<file path="config.mk">
export PLATFORM = ihp-sg13g2
export DESIGN_NAME = mem_wb_stage
export DESIGN_NICKNAME = d
export VERILOG_FILES = /design/src/rtl/mem_wb_stage.sv
export SDC_FILE = /design/constraint.sdc
export NUM_CORES = 1
export LEC_CHECK = 0
export CAP_MARGIN = 20
export CORE_MARGIN = 35
export CORE_UTILIZATION = 50
export CTS_CLUSTER_DIAMETER = 50
export DETAILED_ROUTE_END_ITERATION = 8
export DONT_BUFFER_PORTS = 1
export PLACE_DENSITY = 0.68
export SLEW_MARGIN = 20
export SYNTH_ARGS = -nofsm -noshare
export SYNTH_HDL_FRONTEND = slang
export SYNTH_SLANG_ARGS = --single-unit
</file>
<file path="constraint.sdc">
create_clock -name Clock -period 1.07 [get_ports Clock]
set_input_delay 0.1605 -clock Clock [delete_from_list [all_inputs] [get_ports Clock]]
set_output_delay 0.1605 -clock Clock [all_outputs]
set_load 0.03 [all_outputs]
</file>
<file path="src/rtl/mem_wb_stage.sv">
// MEM/WB pipeline register: latches the MEM result bundle, extracts and extends load data,
// and drives the register-file write port. Define WB_RETIRE_CNT_EN to add the retire counter.
module mem_wb_stage #(
  parameter int XLEN       = 32,
  parameter int REG_ADDR_W = 5,
  parameter int CNT_W      = 32
) (
  input  logic                  Clock,
  input  logic                  Reset_n,
  input  logic                  ClockEnable,
  input  logic                  Flush,
  input  logic                  mem_valid,
  input  logic                  mem_reg_we,
  input  logic [REG_ADDR_W-1:0] mem_rd,
  input  logic [1:0]            mem_wb_sel,
  input  logic [2:0]            mem_ld_funct,
  input  logic [1:0]            mem_addr_lo,
  input  logic [XLEN-1:0]       mem_alu,
  input  logic [XLEN-1:0]       mem_rdata,
  input  logic [XLEN-1:0]       mem_lui_imm,
  input  logic [XLEN-1:0]       mem_pc4,
  output logic                  wb_valid,
  output logic                  rf_we,
  output logic [REG_ADDR_W-1:0] rf_waddr,
  output logic [XLEN-1:0]       rf_wdata,
  output logic                  misalign_err
`ifdef WB_RETIRE_CNT_EN
  ,
  output logic [CNT_W-1:0]      retire_cnt
`endif
);

  typedef enum logic [1:0] {
    WB_ALU  = 2'b00,
    WB_LOAD = 2'b01,
    WB_LUI  = 2'b10,
    WB_PC4  = 2'b11
  } wb_sel_e;

  localparam logic [2:0] F_LB  = 3'b000;
  localparam logic [2:0] F_LH  = 3'b001;
  localparam logic [2:0] F_LBU = 3'b100;
  localparam logic [2:0] F_LHU = 3'b101;

  logic                  valid_q;
  logic                  reg_we_q;
  logic [REG_ADDR_W-1:0] rd_q;
  wb_sel_e               wb_sel_q;
  logic [2:0]            ld_funct_q;
  logic [1:0]            addr_lo_q;
  logic [XLEN-1:0]       alu_q;
  logic [XLEN-1:0]       rdata_q;
  logic [XLEN-1:0]       lui_imm_q;
  logic [XLEN-1:0]       pc4_q;

  // Flush only kills the valid bit; the payload is simply held so a flush never
  // disturbs forwarding data that the hazard unit may still be comparing against.
  always_ff @(posedge Clock or negedge Reset_n) begin
    if (!Reset_n) begin
      // NOTE: sequential state uses non-blocking assignments so every register samples
      // pre-edge values regardless of statement order.
      valid_q <= 1'b0;
    end else if (Flush) begin
      valid_q <= 1'b0;
    end else if (ClockEnable) begin
      valid_q <= mem_valid;
    end
  end

  always_ff @(posedge Clock or negedge Reset_n) begin
    if (!Reset_n) begin
      reg_we_q   <= 1'b0;
      rd_q       <= '0;
      wb_sel_q   <= WB_ALU;
      ld_funct_q <= '0;
      addr_lo_q  <= '0;
      alu_q      <= '0;
      rdata_q    <= '0;
      lui_imm_q  <= '0;
      pc4_q      <= '0;
    end else if (ClockEnable && !Flush) begin
      reg_we_q   <= mem_reg_we;
      rd_q       <= mem_rd;
      wb_sel_q   <= wb_sel_e'(mem_wb_sel);
      ld_funct_q <= mem_ld_funct;
      addr_lo_q  <= mem_addr_lo;
      alu_q      <= mem_alu;
      rdata_q    <= mem_rdata;
      lui_imm_q  <= mem_lui_imm;
      pc4_q      <= mem_pc4;
    end
  end

  logic [7:0]      byte_lane;
  logic [15:0]     half_lane;
  logic            is_byte;
  logic            is_half;
  logic [XLEN-1:0] load_data;

  assign byte_lane = byte_lane_of(rdata_q, addr_lo_q);
  assign half_lane = addr_lo_q[1] ? rdata_q[31:16] : rdata_q[15:0];
  assign is_byte   = (ld_funct_q == F_LB) || (ld_funct_q == F_LBU);
  assign is_half   = (ld_funct_q == F_LH) || (ld_funct_q == F_LHU);

  function automatic logic [7:0] byte_lane_of(input logic [XLEN-1:0] w, input logic [1:0] lane);
    logic [7:0] b;
    case (lane)
      2'd0:    b = w[7:0];
      2'd1:    b = w[15:8];
      2'd2:    b = w[23:16];
      default: b = w[31:24];
    endcase
    return b;
  endfunction

  // Reserved funct3 encodings fall into the default arm and load the full word.
  always_comb begin
    // NOTE: every always_comb output gets a default first so no path can infer a latch.
    load_data = rdata_q;
    case (ld_funct_q)
      F_LB:    load_data = {{(XLEN-8){byte_lane[7]}}, byte_lane};
      F_LBU:   load_data = {{(XLEN-8){1'b0}}, byte_lane};
      F_LH:    load_data = {{(XLEN-16){half_lane[15]}}, half_lane};
      F_LHU:   load_data = {{(XLEN-16){1'b0}}, half_lane};
      default: load_data = rdata_q;
    endcase
  end

  always_comb begin
    rf_wdata = alu_q;
    case (wb_sel_q)
      WB_ALU:  rf_wdata = alu_q;
      WB_LOAD: rf_wdata = load_data;
      WB_LUI:  rf_wdata = lui_imm_q;
      WB_PC4:  rf_wdata = pc4_q;
      default: rf_wdata = alu_q;
    endcase
  end

  // Byte loads can never be misaligned; every non-byte, non-half encoding is a word load.
  assign misalign_err = valid_q && (wb_sel_q == WB_LOAD) &&
                        ((is_half && addr_lo_q[0]) ||
                         (!is_half && !is_byte && (addr_lo_q != 2'b00)));

  assign wb_valid = valid_q;
  assign rf_waddr = rd_q;
  assign rf_we    = valid_q && reg_we_q && (rd_q != '0) && !misalign_err;

`ifdef WB_RETIRE_CNT_EN
  // Counts the instruction leaving WB on each advance; stalls and bubbles do not count.
  always_ff @(posedge Clock or negedge Reset_n) begin
    if (!Reset_n) begin
      retire_cnt <= '0;
    end else if (ClockEnable && valid_q) begin
      retire_cnt <= retire_cnt + CNT_W'(1);
    end
  end
`endif

endmodule
</file>
# After elaboration in Yosys (flattened, before gate mapping)

Cells that the tools add are included.
Widths: inputs -> output; s select.

Equal/unequal tests: 8
Multiplexer cells: 6
Reduce and logical (&&, ||, !) cells: 22

Operators by type and width:

| kind               | number |
|---|---|
| $pmux 32 s4        | 2 |
| $pmux 8 s3         | 1 |
| $mux 16            | 1 |
| $logic_and 1x1->1  | 9 |
| $eq 2x2->1 const B | 3 |
| $eq 3x3->1 const B | 2 |
| $reduce_bool 5->1  | 1 |
| $eq 2x1->1 const B | 2 |
| $logic_not 1->1    | 4 |
| $logic_not 2->1    | 2 |
| $reduce_bool 2->1  | 2 |
| $eq 3x1->1 const B | 1 |
| $logic_not 3->1    | 1 |
| $logic_or 1x1->1   | 3 |
| $mux 1             | 2 |

Register bits after elaboration: 142
Bits of input ports: 146
Output and inout port bits: 40
Logic and storage cells: 46

# Logic depth before layout (Yosys ltp)

Gate-level depths: netlist of the first run.

Word-level depth: 9
Depth in mapped cells: 6
Mapped depth without buffers: 4

# Least setup slack after synthesis of the first run

No wires, ideal clock.

Path kind: flip-flop to output port
Start point: reg addr_lo_q[1]
End point: out rf_we
Arrival time: 1063 ps
Required time: 910 ps
Path slack: -154 ps
Stages on the path, launching flop included: 6
Buffers on the path: 1
Path through: dfrbpq_1 buf_8 or2_1 a22oi_1 nor3_1 nor2_1

Word-level cells in the longest chain between the ends: 6

RTL lines:

| element                | line | text |
|---|---|---|
| start, declared        | 50   | `logic [1:0] addr_lo_q;` |
| start signal, assigned | 86   | `addr_lo_q <= mem_addr_lo;` |
| $reduce_bool 2->1      | 143  | `(!is_half && !is_byte && (addr_lo_q != 2'b00)));` |
| $logic_and 1x1->1      | 143  |  |
| $logic_or 1x1->1       | 142  | `((is_half && addr_lo_q[0]) \|\|` |
| $logic_and 1x1->1      | 141  | `assign misalign_err = valid_q && (wb_sel_q == WB_LOAD) &&` |
| net misalign_err       | 26   | `output logic misalign_err` |
| $logic_not 1->1        | 147  | `assign rf_we = valid_q && reg_we_q && (rd_q != '0) && !misalign_err;` |
| $logic_and 1x1->1      | 147  |  |
| end, declared          | 23   | `output logic rf_we,` |

The timed path passes the listed nets, and every way through them passes these cells.

# Worst setup path in the final report of the first run

Start point: reg addr_lo_q[1]
End point: out rf_wdata[1]

Word-level cells in the longest chain between the ends: 4
Elaborated cells on any way between the ends: 7
Classes of those cells: 2 x eq/ne; 4 x mux; 1 x reduce/logical

RTL lines:

| element                                  | line | text |
|---|---|---|
| $eq 2x2->1, or another cell as far along | 107  | `case (lane)` |
| $pmux 8 s3                               | 107  |  |
| $pmux 32 s4 (*)                          | 120  | `case (ld_funct_q)` |
| $pmux 32 s4 (*)                          | 131  | `case (wb_sel_q)` |
| end, declared                            | 25   | `output logic [XLEN-1:0] rf_wdata,` |

Mark *: on every way between the ends. The rest lies on a longest branch, timed or not.

==> impl_metrics.py, run 1 <==
metrics = {
    "worst_setup_path": {
        "r2r_cells": 4,
        "rr_endpoint": "wb_valid",
        "max_stage_delay_ns": 0.21,
        "slowest_stage": "dfrbpq_2",
        "ff2ff_setup_slack_ns": 0.03,
        "path_delay_family": "buffers and inverters",
        "crit_chain": "buf_8 > nand2b_2 > nor2_2 > buf_1 > a21oi_2 > a221oi_1 > buf_4",
        "startpoint_type": "flop",
        "crit_buf_inv": 3,
        "worstPathRequired_ns": 0.91,
        "cp-end-kind": "output port",
        "r2r_start": "wb_valid",
        "crit_fanout": 6,
        "critPathKind": "reg2out",
        "arrival_ns": 1.49,
    },
    "detailed_routing": {
        "vias": 5943,
        "dr.pass1.iters": 5,
        "drt_wl_total_um": 36900,
        "drt_iter0_drc": 393,
        "post-route-drc-count": 0,
        "antenna_left": 0,
        "avgViaCountPerCell": 6.71,
        "route.metal3.wl_um": 15600,
        "post_drt_wl_per_cell_um": 41.6,
        "wl_metal2_um": 19000,
        "metal4WireLength_um": 2160,
    },
    "placement": {
        "placed_area_um2": 13500,
        "hpwl_um": 25200,
        "io_buffer_count": 0,
        "place_congestion": 0.586,
        "pre_cts_ws_ns": -0.161,
    },
    "final_layout": {
        "fillers": 877,
        "drive_gt1_frac": 0.204,
        "area_growth_pct": 44.2,
        "nets": 1020,
        "fin_area_um2": 18000,
        "n_antenna_cell": 0,
    },
    "global_routing": {
        "antenna_found_initial": 0,
        "overflow": 0,
        "grt_pass1_wl_um": 51400,
        "track_usage": 0.0907,
        "grt_pass1_vias": 6072,
        "grt_max_degree": 141,
    },
    "timing": {
        "setup_slack_ns": -0.580,
        "hold_viol_final": 67,
        "fin_crit_ns": 1.65,
        "rsz0062_at_grt": "true",
        "fin_hold_ws_ns": -0.0756,
        "drv_fanout": 1,
        "fin_skew_ns": 0,
        "slew_headroom": 0.902,
        "slew_violations": 0,
        "worst_pin_slew_ns": 0.247,
        "min_period_over_period": 1.54,
        "tns_ns": -17.03,
        "fmax_ghz": 0.606,
        "setup-violations-final": 34,
    },
    "synthesis": {
        "ys_ff_latch": 142,
        "synth_area_leaders": "dfrbpq_1 (56%), mux2_1 (21%), a221oi_1 (3.6%), a21oi_1 (3.5%), nor2b_1 (2.9%)",
        "syn_nets": 714,
        "synth_cell_types": 28,
        "ys_warn_count": 1,
        "synth_most_common_cell": "mux2_1",
        "synth_seq_area_share": 0.558,
        "syn_area_um2": 12500,
        "avgSynthCellArea_um2": 21.9,
        "synth_flop_cell": "dfrbpq_1",
        "synth.top_cell.area_share": 0.558,
        "yosys.area.top_type": "dfrbpq_1",
        "synthCells": 568,
        "yosys-top-cells-count": "mux2_1 (144), dfrbpq_1 (142), a21oi_1 (48)",
    },
    "floorplan": {
        "ios": 186,
        "start_util": 0.511,
        "num_tap_cells": 0,
        "core_um2": 24400,
        "row_count": 41,
        "die_y_um": 228,
        "die_x_um": 228,
        "die_area_um2": 51900,
    },
    "clock_network": {
        "cts_tree": "done",
        "cts_buffers": 49,
        "clkTransAtPathRegs_ns": 0.03,
        "clock_sinks": 142,
        "clockBufferDepth": 3,
        "insertion_delay_ns": 0.37,
        "h-tree-depth": 5,
        "cts_root_buf": "buf_8",
    },
    "power_and_ir_drop": {
        "leakage_nw": 618,
        "p_per_area_nw_per_um2": 1010,
        "irDropWorstVdd_mv": 10.1,
    },
    "run": {
        "max_cap_violations": 0,
    },
    "hold_path": {
        "min_path_type": "in2async",
    },
    "run_status": {
        "status": "complete, but fails checks",
        "violations": "hold timing, fanout limit, setup timing",
    },
}
==> through the flow <==
stage          instances  hold WS [ns]   util  power [mW]
2_1_floorplan        568         0.213      -        10.0
3_3_place_gp         658         0.222  0.554        11.0
3_5_place_dp         658         0.222  0.554        11.0
4_1_cts              873       -0.0144  0.726        17.9
5_1_grt              886     -0.000472  0.736        18.6
6_report             886       -0.0756  0.736        18.1
==> sequential cells by signal, summed over array words and instances (netlist names) <==
| name | flops |
|---|---|
| rf_waddr | 5 |
| reg_we_q | 1 |
| wb_sel_q | 2 |
| pc4_q | 32 |
| lui_imm_q | 32 |
| ld_funct_q | 3 |
| alu_q | 32 |
| wb_valid | 1 |
| rdata_q | 32 |
| addr_lo_q | 2 |
==> area by class of cell <==
cell class                 count  area, µm²  share of cell area
inverter                       5       29.0             0.00162
clock inverter                14       76.2             0.00424
clock buffer                  49       1500              0.0838
multi-input combinational    376       5030               0.280
sequential                   142       6960               0.388
timing repair buffer         300       4350               0.242
==> metal layers <==
metal | GRT usage | vias to the layer above | part of all wire
Metal1 | - | 2802 | -
Metal4 | 0.00500 | 7 | 0.058
Metal5 | 0 | - | 0.0017
Metal3 | 0.139 | 259 | 0.42
Metal2 | 0.229 | 2875 | 0.52
==> kinds of logic after synthesis <==
logic type      share of synthesized area
flops                               0.558
mux                                 0.216
compound gates                     0.0954
buf+inv                            0.0444
simple gates                       0.0859
==> power breakdown <==
| part | switching [mW] | internal [mW] |
|---|---|---|
| Sequential | 0.386 | 8.02 |
| Combinational | 1.50 | 1.76 |
| Clock | 1.98 | 4.47 |
==> cells in the final DEF, fill, tap and decap left out, types with 7 or more instances in the layout <==
master         synthesis  final
dlygate4sd3_1          0    146
mux2_1               144    144
dfrbpq_1             142    139
buf_8                  6     69
buf_1                  8     51
buf_2                 23     41
a21oi_1               48     40
nor2b_1               40     36
nor2_1                32     31
a221oi_1              31     31
buf_4                  8     26
nand2_1               23     23
inv_1                  4     18
buf_16                 0     16
a21oi_2                2     10
a22oi_1               10     10
a21o_1                 8      8
o21ai_1                7      7
==> how the worst max path moves through the flow <==
stage	startpoint	endpoint	slack, ns	cells past startpoint
6_report	addr_lo_q[1]	rf_wdata[1]	-0.58	7
5_1_grt	addr_lo_q[1]	rf_wdata[6]	-0.68	7
4_1_cts	addr_lo_q[1]	rf_wdata[21]	-0.54	6
3_5_place_dp	addr_lo_q[0]	rf_wdata[0]	-0.16	6
3_3_place_gp	ld_funct_q[0]	rf_wdata[0]	-0.18	6
2_1_floorplan	addr_lo_q[1]	rf_wdata[20]	-0.13	5
==> repair_timing <==
item | CTS | global route
setup buffers | 7 | 16
pin swaps | 33 | 36
resized for setup | 29 | 22
hold buffers | 146 | 0
setup endpoints to repair | 34 | 34
gates cloned | 0 | 0
hold endpoints to repair | 145 | 0
Power figures use the tool's default switching activity.
==> run 2, diff against run 1 <==
==> constraint.sdc (replaced) <==
create_clock -name Clock -period 1.07 [get_ports Clock]
set_input_delay 0.214 -clock Clock [delete_from_list [all_inputs] [get_ports Clock]]
set_output_delay 0.214 -clock Clock [all_outputs]
set_load 0.03 [all_outputs]
==> impl_metrics.py, run 2 (synthesized netlist as in run 1, its figures left out) <==
metrics = {
    "run_status": {
        "status": "complete, but fails checks",
        "violations": "hold timing, fanout limit, setup timing",
    },
    "final_layout": {
        "fin_area_um2": 18000,
        "layout_commonest_cell": "mux2_1",
        "area_growth_pct": 44.5,
        "drive_gt1_frac": 0.192,
        "finalNonFillerCells": 902,
        "n_antenna_cell": 0,
        "layout_common_cells": "mux2_1 (144), dlygate4sd3_1 (143), dfrbpq_1 (138)",
        "nets": 1036,
    },
    "timing": {
        "drv_fanout": 1,
        "fin_skew_ns": 0,
        "worst_pin_slew_ns": 0.214,
        "setup_slack_ns": -0.648,
        "setup-violations-final": 34,
        "slew_headroom": 0.915,
        "min_period_over_period": 1.61,
        "tns_ns": -19.71,
        "rsz0062_at_grt": "true",
        "hold_viol_final": 53,
        "fin_hold_ws_ns": -0.0316,
        "slew_violations": 0,
        "fmax_ghz": 0.582,
        "fin_crit_ns": 1.72,
    },
    "worst_setup_path": {
        "r2r_cells": 4,
        "critPathKind": "reg2out",
        "rr_endpoint": "wb_valid",
        "worstPathRequired_ns": 0.86,
        "crit_fanout": 8,
        "startpoint_type": "flop",
        "cp-end-kind": "output port",
        "ff2ff_setup_slack_ns": 0.06,
        "r2r_start": "wb_valid",
        "arrival_ns": 1.50,
    },
    "global_routing": {
        "metal4_usage": 0.00883,
        "metal3_usage": 0.141,
        "busiest_layer": "Metal2",
        "globalRoutemetal2Util": 0.231,
        "grt_pass1_wl_um": 52300,
        "overflow": 0,
        "grt_max_degree": 143,
        "grt_pass1_vias": 6279,
        "antenna_found_initial": 0,
        "track_usage": 0.0924,
    },
    "clock_network": {
        "cts_root_buf": "buf_8",
        "h-tree-depth": 5,
        "cts_buffers": 49,
        "clkTransAtPathRegs_ns": 0.03,
        "insertion_delay_ns": 0.38,
        "clock_sinks": 142,
        "cts_tree": "done",
        "clockBufferDepth": 3,
    },
    "placement": {
        "placed_area_um2": 13600,
        "hpwl_um": 25300,
        "dp_cells": 667,
        "io_buffer_count": 0,
        "pre_cts_ws_ns": -0.256,
        "place_congestion": 0.582,
    },
    "power_and_ir_drop": {
        "irDropWorstVdd_mv": 16.2,
        "leakage_nw": 618,
        "p_per_area_nw_per_um2": 1010,
    },
    "detailed_routing": {
        "vias": 5973,
        "post-route-drc-count": 0,
        "antenna_left": 0,
        "drt_iter0_drc": 404,
        "avgViaCountPerCell": 6.62,
        "post_drt_wl_per_cell_um": 40.7,
        "dr.pass1.iters": 4,
        "drt_wl_total_um": 36700,
    },
    "floorplan": {
        "die_y_um": 228,
        "start_util": 0.511,
        "die_x_um": 228,
        "ios": 186,
        "die_area_um2": 51900,
        "core_um2": 24400,
        "row_count": 41,
        "num_tap_cells": 0,
    },
    "hold_path": {
        "min_path_type": "in2async",
    },
    "run": {
        "max_cap_violations": 0,
    },
}
## run 2: worst max path at each step
stage                     slack, ns     startpoint      endpoint
after global routing          -0.77   addr_lo_q[0]  rf_wdata[17]
final                         -0.65   addr_lo_q[1]  rf_wdata[17]
after detailed placement      -0.26  ld_funct_q[1]   rf_wdata[0]
after global placement        -0.24   addr_lo_q[0]   rf_wdata[0]
after floorplan               -0.18   addr_lo_q[1]  rf_wdata[20]
after CTS                     -0.62   addr_lo_q[1]  rf_wdata[10]
## run 2: power by group
| part | switching, mW | internal [mW] | total (mW) |
|---|---|---|---|
| logic | 1.54 | 1.78 | 3.32 |
| clock network | 1.95 | 4.47 | 6.42 |
| registers | 0.361 | 8.02 | 8.38 |
| total | 3.85 | 14.3 | 18.1 |
## run 2: timing repair
| item | CTS | global route |
|---|---|---|
| endpoints found under the hold margin | 141 | 3 |
| hold buffers | 142 | 1 |
| endpoints found under the setup margin | 34 | 35 |
| setup buffers | 21 | 12 |
| resized for setup | 37 | 9 |
| pin swaps | 40 | 22 |
## run 2: cell type report
cell class	count	area (µm²)
timing repair buffer	316	4440
multi-input combinational	376	4990
sequential	142	6960
inverter	5	32.7
clock buffer	49	1500
fill	858	6390
clock inverter	14	76.2
## run 2: layer usage
metal | routed length [µm] | vias to the layer above
Metal3 | 15800 | 272
Metal1 | - | 2833
Metal5 | 0 | -
Metal4 | 2060 | 0
Metal2 | 18900 | 2868
## run 2: critical path, cell delays in order (launching register included)
cell and delay, ns:
dfrbpq_2 0.20, mux2_1 0.16, mux2_1 0.12, a21oi_2 0.12, buf_8 0.12, a221oi_1 0.22
buf_4 0.18
## run 2: through the flow
stage | power [mW] | util
4_1_cts | 17.9 | 0.731
3_5_place_dp | 11.1 | 0.556
2_1_floorplan | 10.0 | -
3_3_place_gp | 11.0 | 0.556
6_report | 18.1 | 0.738
5_1_grt | 18.7 | 0.738
==> run 3, diff against run 2 <==
- CAP_MARGIN: 20 -> default
- SETUP_SLACK_MARGIN: default -> 0.5
==> impl_metrics.py, run 3 (synthesized netlist as in run 1, its figures left out) <==
metrics = {
    "run_status": {
        "status": "complete, but fails checks",
        "violations": "hold timing, fanout limit, setup timing",
    },
    "global_routing": {
        "antenna_found_initial": 0,
        "grt_pass1_wl_um": 51500,
        "grt_max_degree": 143,
        "track_usage": 0.0914,
        "overflow": 0,
        "grt_pass1_vias": 6101,
    },
    "worst_setup_path": {
        "r2r_cells": 5,
        "rr_endpoint": "addr_lo_q[0]",
        "r2r_start": "addr_lo_q[0]",
        "critPathKind": "reg2out",
        "crit_fanout": 8,
        "ff2ff_setup_slack_ns": 0.33,
        "arrival_ns": 1.46,
        "cp-end-kind": "output port",
        "startpoint_type": "flop",
        "worstPathRequired_ns": 0.86,
    },
    "final_layout": {
        "seq_area_um2": 6990,
        "fillers": 795,
        "n_antenna_cell": 0,
        "fin_area_um2": 19000,
        "nets": 1042,
        "multi_input_area_um2": 5040,
        "final_util": 0.779,
        "layout_common_cells": "mux2_1 (144), dlygate4sd3_1 (144), dfrbpq_1 (126)",
        "area_growth_pct": 52.6,
        "drive_gt1_frac": 0.237,
    },
    "detailed_routing": {
        "avgViaCountPerCell": 6.53,
        "dr.pass1.iters": 5,
        "antenna_left": 0,
        "drt_iter0_drc": 392,
        "post_drt_wl_per_cell_um": 40.9,
        "vias": 5931,
        "drt_wl_total_um": 37200,
        "post-route-drc-count": 0,
    },
    "placement": {
        "placed_area_um2": 13800,
        "hpwl_um": 25300,
        "place_congestion": 0.587,
        "io_buffer_count": 0,
    },
    "clock_network": {
        "h-tree-depth": 5,
        "clockBufferDepth": 3,
        "clock_sinks": 142,
        "cts_root_buf": "buf_8",
        "insertion_delay_ns": 0.37,
        "cts_buffers": 49,
        "cts_tree": "done",
        "clkTransAtPathRegs_ns": 0.03,
    },
    "timing": {
        "fmax_ghz": 0.596,
        "worst_pin_slew_ns": 0.199,
        "setup_slack_ns": -0.608,
        "setup-violations-final": 34,
        "fin_skew_ns": 0,
        "rsz0062_at_grt": "true",
        "fin_crit_ns": 1.68,
        "drv_fanout": 1,
        "hold_viol_final": 15,
        "min_period_over_period": 1.57,
        "slew_headroom": 0.921,
        "fin_hold_ws_ns": -0.0382,
        "slew_violations": 0,
    },
    "floorplan": {
        "core_um2": 24400,
        "die_y_um": 228,
        "num_tap_cells": 0,
        "ios": 186,
        "die_area_um2": 51900,
        "start_util": 0.511,
        "row_count": 41,
        "die_x_um": 228,
    },
    "power_and_ir_drop": {
        "leakage_nw": 584,
        "p_per_area_nw_per_um2": 968,
        "irDropWorstVdd_mv": 18.8,
    },
    "run": {
        "max_cap_violations": 0,
    },
    "hold_path": {
        "min_path_type": "in2async",
    },
}
==> run 3: worst max-delay path by stage <==
| stage | to | from | cells after the start |
|---|---|---|---|
| 2_1_floorplan | rf_wdata[20] | addr_lo_q[1] | 5 |
| 3_3_place_gp | rf_wdata[5] | ld_funct_q[0] | 5 |
| 3_5_place_dp | rf_wdata[26] | addr_lo_q[1] | 6 |
| 4_1_cts | rf_wdata[3] | addr_lo_q[1] | 7 |
| 5_1_grt | rf_wdata[9] | addr_lo_q[1] | 7 |
| 6_report | rf_wdata[9] | addr_lo_q[1] | 7 |
==> run 3: report_power, final <==
| part | internal [mW] | switching (mW) | total (mW) |
|---|---|---|---|
| clock | 4.47 | 1.98 | 6.45 |
| sequential | 8.04 | 0.375 | 8.42 |
| combinational | 1.99 | 1.54 | 3.53 |
==> run 3: worst max-delay path, cell delays in order, from the launching register on <==
cell and delay (ns):
dfrbpq_2 0.22, buf_8 0.09, buf_8 0.07, mux4_1 0.14, a21oi_2 0.09, buf_8 0.10, a221oi_1 0.21, buf_4 0.18
==> run 3: area by class of cell <==
type,instances,area share
Clock buffer,49,0.0791
Clock inverter,14,0.00401
Sequential cell,142,0.367
Inverter,5,0.00305
Multi-Input combinational cell,376,0.265
Timing Repair Buffer,322,0.282
==> run 3: layer usage <==
layer	wire length (µm)	global-route usage
Metal3	15800	0.140
Metal2	19800	0.232
Metal4	1450	0.00392
Metal5	62	0
==> run 3: per-stage QoR <==
stage	power, mW	worst slack [ns]	TNS, ns	instances	hold WS [ns]
6_report	18.4	-0.608	-18.90	908	-0.0382
5_1_grt	19.0	-0.706	-21.88	908	0.000580
4_1_cts	18.1	-0.569	-18.19	887	0.0295
3_5_place_dp	11.1	-0.215	-5.34	668	0.269
3_3_place_gp	11.1	-0.171	-4.34	668	0.271
2_1_floorplan	10.1	-0.180	-4.20	568	0.267
==> run 3: timing repair <==
| item | 4_1_cts | 5_1_grt |
|---|---|---|
| setup buffers | 12 | 21 |
| endpoints found under the setup margin | 92 | 120 |
| pin swaps | 30 | 29 |
| resized for setup | 69 | 57 |
| endpoints found under the hold margin | 142 | 0 |
| hold buffers | 144 | 0 |
